<file path="config.mk">
export PLATFORM = ihp-sg13g2
export DESIGN_NAME = cbc_decrypt_ctrl
export DESIGN_NICKNAME = d
export VERILOG_FILES = /design/src/rtl/cbc_decrypt_ctrl.sv
export SDC_FILE = /design/constraint.sdc
export NUM_CORES = 1
export LEC_CHECK = 0
export BUFFER_PORTS_ARGS = -buffer_cell sg13g2_buf_2
export CELL_PAD_IN_SITES_DETAIL_PLACEMENT = 1
export CELL_PAD_IN_SITES_GLOBAL_PLACEMENT = 2
export CORE_UTILIZATION = 27
export CTS_CLUSTER_DIAMETER = 30
export DETAILED_ROUTE_END_ITERATION = 6
export GPL_TIMING_DRIVEN = 0
export PLACE_DENSITY_LB_ADDON = 0.1
export SLEW_MARGIN = 20
export SYNTH_ARGS = -nofsm -noshare
export SYNTH_HDL_FRONTEND = slang
export SYNTH_SLANG_ARGS = --single-unit
</file>
<file path="constraint.sdc">
create_clock -name clk -period 1.1 [get_ports clk]
set_input_delay 0.055 -clock clk [delete_from_list [all_inputs] [get_ports clk]]
set_output_delay 0.055 -clock clk [all_outputs]
set_load 0.01 [all_outputs]
</file>
<file path="src/rtl/cbc_decrypt_ctrl.sv">
// rtl/cbc_decrypt_ctrl.sv - CBC/ECB block sequencer and chainer around the Decipher core
//
// Runs one ciphertext block at a time through Decipher.
// For each block it pulses Decipher's reset, waits for decipherDone and
// registers the plaintext result.
//
// With CBC_CHAIN_EN defined:
//   - each Decipher result is XORed with the previous ciphertext block,
//     or with the IV for the first block.
// With CBC_CHAIN_EN undefined (ECB):
//   - the raw Decipher result is emitted;
//   - ivIn and ivLoad are ignored.
//
// Ports:
//   clk, resetN               clock, asynchronous active-low reset
//   keyReady                  key schedule valid; loss while running aborts the block
//   ivIn, ivLoad              IV value and load strobe (honoured in IDLE only)
//   cipherText/Valid/Ready    ciphertext input stream
//   resetDecipher             Decipher reset (1 = held/cleared, 0 = run)
//   decipherIn                ciphertext presented to Decipher
//   decipherOut, decipherDone Decipher result and completion flag
//   plainText/Valid/Ready     plaintext output stream (registered, held until accepted)
//   abortPulse                single-cycle flag on timeout or key loss
`timescale 1ns/1ps

module cbc_decrypt_ctrl #(
    parameter int BLOCK_W        = 128,
    parameter int TIMEOUT_CYCLES = 64
) (
    input  logic               clk,
    input  logic               resetN,
    input  logic               keyReady,
    input  logic [BLOCK_W-1:0] ivIn,
    input  logic               ivLoad,
    input  logic [BLOCK_W-1:0] cipherText,
    input  logic               cipherValid,
    output logic               cipherReady,
    output logic               resetDecipher,
    output logic [BLOCK_W-1:0] decipherIn,
    input  logic [BLOCK_W-1:0] decipherOut,
    input  logic               decipherDone,
    output logic [BLOCK_W-1:0] plainText,
    output logic               plainValid,
    input  logic               plainReady,
    output logic               abortPulse
);

    localparam int CNT_W = $clog2(TIMEOUT_CYCLES + 1);

    typedef enum logic [1:0] {
        IDLE = 2'd0,
        LOAD = 2'd1,
        RUN  = 2'd2,
        OUT  = 2'd3
    } state_t;

    state_t             state;
    state_t             state_nxt;
    logic [CNT_W-1:0]   run_cnt;
    logic               accept;
    logic               abort_hit;

`ifdef CBC_CHAIN_EN
    logic [BLOCK_W-1:0] chain;
    logic [BLOCK_W-1:0] ct_buf;

    // A pending IV load takes the IDLE cycle, so no block is taken alongside it.
    assign cipherReady = resetN && (state == IDLE) && keyReady && !ivLoad;
`else
    logic ecb_unused;
    assign ecb_unused  = ^{ivIn, ivLoad};
    assign cipherReady = resetN && (state == IDLE) && keyReady;
`endif

    assign accept        = cipherValid && cipherReady;
    assign resetDecipher = (state != RUN);

    // A completion in the same cycle as a timeout or key loss is still delivered.
    assign abort_hit  = (state == RUN) && !decipherDone &&
                        ((run_cnt == CNT_W'(TIMEOUT_CYCLES)) || !keyReady);
    assign abortPulse = abort_hit;

    always_comb begin
        state_nxt = state;
        case (state)
            IDLE: if (accept) state_nxt = LOAD;
            LOAD: state_nxt = RUN;
            RUN: begin
                if (decipherDone)   state_nxt = OUT;
                else if (abort_hit) state_nxt = IDLE;
            end
            OUT: if (plainReady) state_nxt = IDLE;
            default: state_nxt = IDLE;
        endcase
    end

    always_ff @(posedge clk or negedge resetN) begin
        if (!resetN) begin
            state      <= IDLE;
            run_cnt    <= '0;
            decipherIn <= '0;
            plainText  <= '0;
            plainValid <= 1'b0;
`ifdef CBC_CHAIN_EN
            chain      <= '0;
            ct_buf     <= '0;
`endif
        end else begin
            state <= state_nxt;
            case (state)
                IDLE: begin
`ifdef CBC_CHAIN_EN
                    if (ivLoad) chain <= ivIn;
`endif
                    if (accept) begin
                        decipherIn <= cipherText;
`ifdef CBC_CHAIN_EN
                        ct_buf     <= cipherText;
`endif
                    end
                end
                LOAD: run_cnt <= '0;
                RUN: begin
                    if (decipherDone) begin
`ifdef CBC_CHAIN_EN
                        plainText <= decipherOut ^ chain;
                        chain     <= ct_buf;
`else
                        plainText <= decipherOut;
`endif
                        plainValid <= 1'b1;
                    end else if (!abort_hit) begin
                        run_cnt <= run_cnt + 1'b1;
                    end
                end
                OUT: if (plainReady) plainValid <= 1'b0;
                default: ;
            endcase
        end
    end

endmodule

</file>
# [Word level (Yosys, flattened, before mapping)]
# Index checks and enable logic that the tools add are counted.
[classes] addsub=1 eq_ne=11 mux=11 reduce_logical=16
[op_table] cell="2-to-1 mux 7 bit" count=2
[op_table] cell="case mux 7 bit (2 select lines)" count=1
[op_table] cell="!= test 2 bit, second input constant" count=6
[op_table] cell="AND reduction 3 bit" count=3
[op_table] cell="2-to-1 mux 2 bit" count=4
[op_table] cell="case mux 2 bit (4 select lines)" count=1
[op_table] cell="adder 7 x 1 -> 7 bit, second input constant" count=1
[op_table] cell="equality test 7 bit, second input constant" count=1
[op_table] cell="logical AND 1 bit" count=5
[op_table] cell="equality test 2 bit, second input constant" count=2
[op_table] cell="AND reduction 2 bit" count=2
[op_table] cell="nonzero test 2 bit" count=2
[op_table] cell="!= test 3 bit, second input constant" count=1
[op_table] cell="equality test 2 x 1 -> 1 bit, second input constant" count=1
[op_table] cell="zero test 1 bit" count=2
[op_table] cell="zero test 2 bit" count=1
[op_table] cell="2-to-1 mux 1 bit" count=2
[op_table] cell="case mux 1 bit (2 select lines)" count=1
[op_table] cell="logical OR 1 bit" count=1
[word_totals] register_bits=266 input_bits=391 out_inout_bits=260 elab_cells=44

# [Logic depth before layout (Yosys ltp)]
# Gate-level depths: netlist of the first run.
[depth] depth_word=6 mapped_depth=6 mapped_depth_nobuf=5

# [Worst setup path after synthesis of the first run]
# OpenSTA, ideal clock, no wires.
[synth_timing] path_kind="reg2reg" from="register state[1]" to="register run_cnt[6]" arrival_time_ns=0.971 t_required_ns=0.976 path_slack_ns=0.005 path_stages_with_launch=7 period_less_slack_ns=1.095 path_cell_list="dfrbpq_1 buf_16 nor2b_2 inv_4 nor3_2 a21oi_1 or4_1"
[synth_between] elab_chain_cells=5 elab_cells_between_ends=9 classes_between="eq/ne (4); mux (1); reduce/logical (4)"
[synth_rtl] item="start: declaration" line_no="57" text="state_t state;"
[synth_rtl] item="start signal: assignment" line_no="109" text="state <= state_nxt;"
[synth_rtl] item="equality test 2 bit" line_no="79, 110"
[synth_rtl] item="logical AND 1 bit (2 in series)" line_no="79" text="assign abort_hit = (state == RUN) && !decipherDone &&"
[synth_rtl] item="!= test 2 bit (no line)"
[synth_rtl] item="AND reduction 3 bit (no line)"
[synth_rtl] item="end signal: assignment" line_no="133" text="run_cnt <= run_cnt + 1'b1;"
[synth_rtl] item="end: declaration" line_no="59" text="logic [CNT_W-1:0] run_cnt;"
# Several ways; a longest one is shown, not always the timed one.
# A chain may end at the register's enable or synchronous reset.

# [Final worst setup path of the first run]
[layout_timing] from="register state[1]" to="register decipherIn[99]"
[layout_between] elab_chain_cells=5
[layout_rtl] item="zero test 2 bit *" line_no="72, 110"
[layout_rtl] item="logical AND 1 bit (2 in series)" line_no="72" text="assign cipherReady = resetN && (state == IDLE) && keyReady;"
[layout_rtl] item="logical AND 1 bit" line_no="75" text="assign accept = cipherValid && cipherReady;"
[layout_rtl] item="AND reduction 2 bit (no line) *"
[layout_rtl] item="end signal: assignment" line_no="116" text="decipherIn <= cipherText;"
[layout_rtl] item="end: declaration" line_no="39" text="output logic [BLOCK_W-1:0] decipherIn,"
# Every way passes the cells marked *; elsewhere a longest branch is shown, timed or not.

==> results.json, run 1 <==
{
  "grt_pass1_vias": 10240,
  "cp_max_fo": 8,
  "synth_top_area_share_pct": 69.71,
  "tightestPinTransition_ns": 0.2831,
  "cts_sinks": 266,
  "path_clk_slew_ns": 0.02,
  "critPathRequiredTime_ns": 1.39,
  "grt_use_total_pct": 9.146,
  "overflow": 0,
  "peakVddDrop_uv": 16410,
  "yosysTopAreaCell": "dfrbpq_1",
  "drt_pass1_iterations": 4,
  "syn_to_final_growth_pct": 93.87,
  "cp.depth": 8,
  "root_buffer": "buf_8",
  "ys_ff_latch": 266,
  "synth_flop_cell": "dfrbpq_1",
  "crit_family": "buffers and inverters",
  "leakage_uw": 2.335,
  "rrSetupSlack_ns": -0.09,
  "reg2reg_from": "state[1]",
  "violations": "max-fanout violations, negative setup slack",
  "fp.dieH_um": 298.1,
  "postRouteAntennaNets": 0,
  "skew_ns": 0.009474,
  "dieArea_mm2": 0.08887,
  "cts_buffers": 111,
  "grt_pass1_wl_um": 88700,
  "rows": 69,
  "critPathKind": "flip-flop to flip-flop",
  "critical_path_buf_inv_count": 5,
  "wire_per_inst_um": 37.59,
  "synthTopCellsByArea": "dfrbpq_1 (70%), mux2_1 (25%), buf_4 (1.0%), buf_2 (0.73%), buf_16 (0.49%)",
  "crit_path_start_kind": "flip-flop",
  "grt_max_degree": 17,
  "cp.arrival_ns": 1.47,
  "syn_area_per_cell_um2": 30.44,
  "fill_cells": 3969,
  "ys_warn_count": 1,
  "final_cell_mix": "buf_2 (531), dfrbpq_1 (261), dlygate4sd3_1 (260), mux2_1 (258), buf_16 (162)",
  "period_share_pct": 108.1,
  "r2r-end": "decipherIn[99]",
  "seq_area_frac_synth_pct": 69.71,
  "synth_comb_area_leader": "multiplexers",
  "synth-simple-area-share_pct": 2.068,
  "dp.cells": 1211,
  "post-place-ws_ns": -1.287,
  "outcome": "complete, but fails checks",
  "clockBufferDepth": 3,
  "rsz0062_at_grt": "yes",
  "antenna_found_initial": 0,
  "synth_area_mm2": 0.01869,
  "vias": 8668,
  "layout.nets": 2016,
  "endpoint_kind": "flip-flop",
  "final_max_slew_viol_count": 0,
  "final_common_cell": "buf_2",
  "htreeDepth": 4,
  "cpMaxStageDelayCell": "dfrbpq_2",
  "core_mm2": 0.06848,
  "drv_fanout": 1,
  "drc": 0,
  "gp_congestion": 0.5884,
  "hold_class": "primary input to async pin",
  "finalNonFillerCells": 1690,
  "insertion_delay_ns": 0.41,
  "netlist_instances": 614,
  "start_util_pct": 27.30,
  "slew_headroom_pct": 88.71,
  "synth_compound_area_share_pct": 0.6698,
  "max-cap-violations": 0,
  "io_buffers": 520,
  "cts_tree": "done",
  "setup_viol": 199,
  "die_w_um": 298.1,
  "finalHoldViolations": 0,
  "cpPeakStageDelay_ns": 0.20,
  "min_period_ns": 1.189,
  "finalWorstSetupSlack_ns": -0.08933,
  "r2r_cells": 8,
  "antenna_cells": 0,
  "power.density_mw_per_mm2": 1502,
  "synthDistinctLibCells": 28,
  "routed_via_density": 5.129,
  "drive_above_1_share_pct": 45.15,
  "path_cells": "nor4_2 -> nand2_2 -> buf_8 -> buf_16 -> buf_2 -> buf_8 -> buf_16 -> mux2_1",
  "synthMuxAreaShare_pct": 25.04,
  "pin_count": 651,
  "taps": 0,
  "drt_first_iter_violations": 278,
  "max_freq_mhz": 840.8,
  "synth_xor_area_share_pct": 0,
  "hpwlAfterDp_um": 46720,
  "synthesis.nets": 1005,
  "wl_um": 63520
}
==> worst max path at each step <==
stage | to | startpoint
2_1_floorplan | run_cnt[6] | state[1]
3_3_place_gp | decipherIn[106] | resetN
3_5_place_dp | decipherIn[36] | resetN
4_1_cts | decipherIn[103] | state[0]
5_1_grt | decipherIn[104] | state[1]
6_report | decipherIn[99] | state[1]
==> report_power, final <==
part	internal (uW)	total [uW]	switching, uW
clock network	15500	20600	5140
registers	19700	21300	1660
logic	7420	12500	5070
==> Yosys cell counts, drive strengths merged (2+ instances only) <==
master / count
dfrbpq: 266
mux2: 258
buf: 32
nand2: 12
a21oi: 7
inv: 6
nand3: 6
nand2b: 5
o21ai: 4
nor3: 3
a21o: 2
and2: 2
nand3b: 2
nor2: 2
nor4: 2
==> sequential cells by signal, indices dropped and copies added (netlist names) <==
name	count
plainValid	1
run_cnt	7
state	2
plainText	128
decipherIn	128
==> metal layers <==
layer   wire [um]  global-route usage (%)  vias to the layer above
Metal3      30220                   15.72                       39
Metal1          -                       -                     4525
Metal4        271                       0                        0
Metal5          0                       0                        -
Metal2      33030                   21.36                     4104
==> through the flow <==
step,TNS (ns),power [uW],area (um2),utilization [%],hold slack [ns]
after floorplan,0,25740,18690,-,0.1520
after global placement,-1118.53,31700,23410,34.18,0.2468
after detailed placement,-229.70,31710,23970,35.00,0.2484
after CTS,-12.23,54110,35500,51.84,0.06620
after global routing,-23.91,56440,36240,52.92,0.06067
final,-9.295,54440,36240,52.92,0.05289
==> area by class of cell <==
cell class              count  area [um2]  share of cell area, %
inverters                   6       38.10                 0.1051
flip-flops and latches    266       13040                  35.99
plain buffers              26        1012                  2.794
clock inverters            57       353.8                 0.9764
clock buffers             121        5293                  14.61
multi-input cells         310        5213                  14.39
repair buffers            904       11290                  31.15
==> kinds of logic (layout without fill, tap and decap cells) <==
group                  count (synthesis)  count (layout)
AO/OA/AOI/OAI                         13              13
buffers and inverters                 38            1114
flip-flops                           266             266
multiplexers                         258             258
AND/OR/NAND/NOR                       39              39
==> timing repair <==
item,CTS,global route
endpoints found under the hold margin,261,0
setup buffers,53,29
endpoints found under the setup margin,265,229
pin swaps,5,4
resized for setup,173,47
hold buffers,260,0
Power figures use the tool's default switching activity.
==> inputs of run 2 (changes only) <==
PLACE_DENSITY = 0.77   (was unset)
PLACE_DENSITY_LB_ADDON = unset   (was 0.1)
==> results.json, run 2 (synthesis gave the netlist of run 1 again) <==
{
  "insertion_delay_ns": 0.42,
  "grt_max_degree": 17,
  "r2r_cells": 8,
  "io_buffers": 520,
  "final_cell_mix": "buf_2 (530), dlygate4sd3_1 (262), dfrbpq_1 (260), mux2_1 (258), buf_16 (159)",
  "core_mm2": 0.06848,
  "grt_pass1_vias": 10400,
  "cp.arrival_ns": 1.46,
  "wire_per_inst_um": 42.33,
  "finalHoldViolations": 0,
  "swShare_pct": 22.68,
  "postRouteAntennaNets": 0,
  "sequentialPowerShare_pct": 39.1,
  "endpoint_kind": "flip-flop",
  "grt_use_total_pct": 10.10,
  "cts_tree": "done",
  "netSwitchingPower_uw": 12480,
  "r2r-end": "decipherIn[70]",
  "final_max_slew_viol_count": 0,
  "slew_headroom_pct": 88.70,
  "reg2reg_from": "state[1]",
  "dieArea_mm2": 0.08887,
  "setup_viol": 101,
  "start_util_pct": 27.30,
  "hpwlAfterDp_um": 48790,
  "cts_buffers": 99,
  "finalNonFillerCells": 1677,
  "cp_max_fo": 8,
  "largestRegisters": "decipherIn: 128 flops, plainText: 128 flops, run_cnt: 7 flops",
  "critPathKind": "flip-flop to flip-flop",
  "skew_ns": 0.009446,
  "antenna_found_initial": 0,
  "vias": 9184,
  "tightestPinTransition_ns": 0.2833,
  "taps": 0,
  "dp.cells": 1212,
  "gp_congestion": 0.5958,
  "outcome": "complete, but fails checks",
  "drt_pass1_iterations": 4,
  "cts_sinks": 266,
  "rows": 69,
  "period_share_pct": 106.5,
  "finalWorstSetupSlack_ns": -0.07183,
  "pwr-share-comb_pct": 22.8,
  "root_buffer": "buf_8",
  "leakage_uw": 2.346,
  "drv_fanout": 1,
  "fp.dieH_um": 298.1,
  "die_w_um": 298.1,
  "max-cap-violations": 0,
  "p_int_uw": 42550,
  "setup-tns-final_ns": -2.349,
  "crit_path_start_kind": "flip-flop",
  "multi_input_area_mm2": 0.005218,
  "power.density_mw_per_mm2": 1523,
  "path_clk_slew_ns": 0.02,
  "max_freq_mhz": 853.4,
  "peakVddDrop_uv": 29670,
  "p_clk_share_pct": 38.1,
  "drive_above_1_share_pct": 45.92,
  "min_period_ns": 1.172,
  "routed_via_density": 5.476,
  "wl_um": 70980,
  "fill_cells": 3923,
  "drt_first_iter_violations": 418,
  "violations": "max-fanout violations, negative setup slack",
  "htreeDepth": 4,
  "pin_count": 651,
  "hold_class": "primary input to async pin",
  "drc": 0,
  "rrSetupSlack_ns": -0.07,
  "antenna_cells": 0,
  "grt_pass1_wl_um": 97270,
  "post-place-ws_ns": -1.255,
  "syn_to_final_growth_pct": 93.26,
  "layout.nets": 1996,
  "final_common_cell": "buf_2",
  "regArea_mm2": 0.01304,
  "critPathRequiredTime_ns": 1.39,
  "rsz0062_at_grt": "yes",
  "overflow": 0,
  "clockBufferDepth": 3
}
## run 2: cell types whose count changed in the layout (fill, tap and decap cells not counted), sizes merged
cell,change
buf,-8
inv,-7
dlygate4sd3,+2
## run 2: per-stage QoR
stage	utilization, %	hold slack (ns)	area (um2)	total power (uW)
final	52.75	0.04900	36120	55030
after CTS	51.60	0.009961	35340	54180
after global placement	34.18	0.2468	23410	31610
after global routing	52.75	0.01555	36120	56850
after floorplan	-	0.1520	18690	25740
after detailed placement	35.01	0.2493	23980	31740
## run 2: layout make-up
cell class | count | share of cell area, %
clock inverter | 50 | 0.9543
buffer | 28 | 2.818
inverter | 6 | 0.1055
timing repair buffer | 894 | 30.79
multi-input combinational | 310 | 14.44
clock buffer | 123 | 14.78
sequential | 266 | 36.10
## run 2: worst max-delay path: stages (launching register included)
cell	delay, ns
dfrbpq_2	0.19
nor4_2	0.17
nand2_2	0.14
buf_2	0.11
buf_8	0.08
buf_16	0.07
buf_16	0.07
buf_16	0.08
mux2_1	0.13
## run 2: power by group through the flow
stage / registers (uW) / logic, uW / clock network, uW
3_3_place_gp: 21400 / 10200 / 0
3_5_place_dp: 21300 / 10500 / 0
6_report: 21500 / 12500 / 21000
4_1_cts: 21400 / 11900 / 20900
5_1_grt: 21900 / 13300 / 21600
2_1_floorplan: 22000 / 3790 / 0
## run 2: worst max-delay path by stage
| stage | start | to | slack, ns | depth (start not counted) |
|---|---|---|---|---|
| CTS | state[0] | decipherIn[37] | -0.15 | 8 |
| detailed placement | resetN | decipherIn[21] | -1.25 | 13 |
| global placement | resetN | decipherIn[43] | -2.98 | 7 |
| finish | state[1] | decipherIn[70] | -0.07 | 8 |
| global route | state[1] | decipherIn[67] | -0.16 | 8 |
| floorplan | state[1] | run_cnt[6] | 0.005 | 6 |
## run 2: routing by layer
metal   vias to the layer above  wire [um]  track usage [%]
Metal5                        -          0                0
Metal4                        0       1242           0.3748
Metal3                      110      31720            16.11
Metal2                     4589      38020            24.81
Metal1                     4485          -                -
## run 2: what timing repair did
item / in CTS / in global routing
resized for setup: 154 / 50
setup buffers: 19 / 22
cloned: 0 / 0
hold buffers: 261 / 1
hold endpoints to repair: 262 / 1
pin swaps: 4 / 5
setup endpoints to repair: 267 / 228
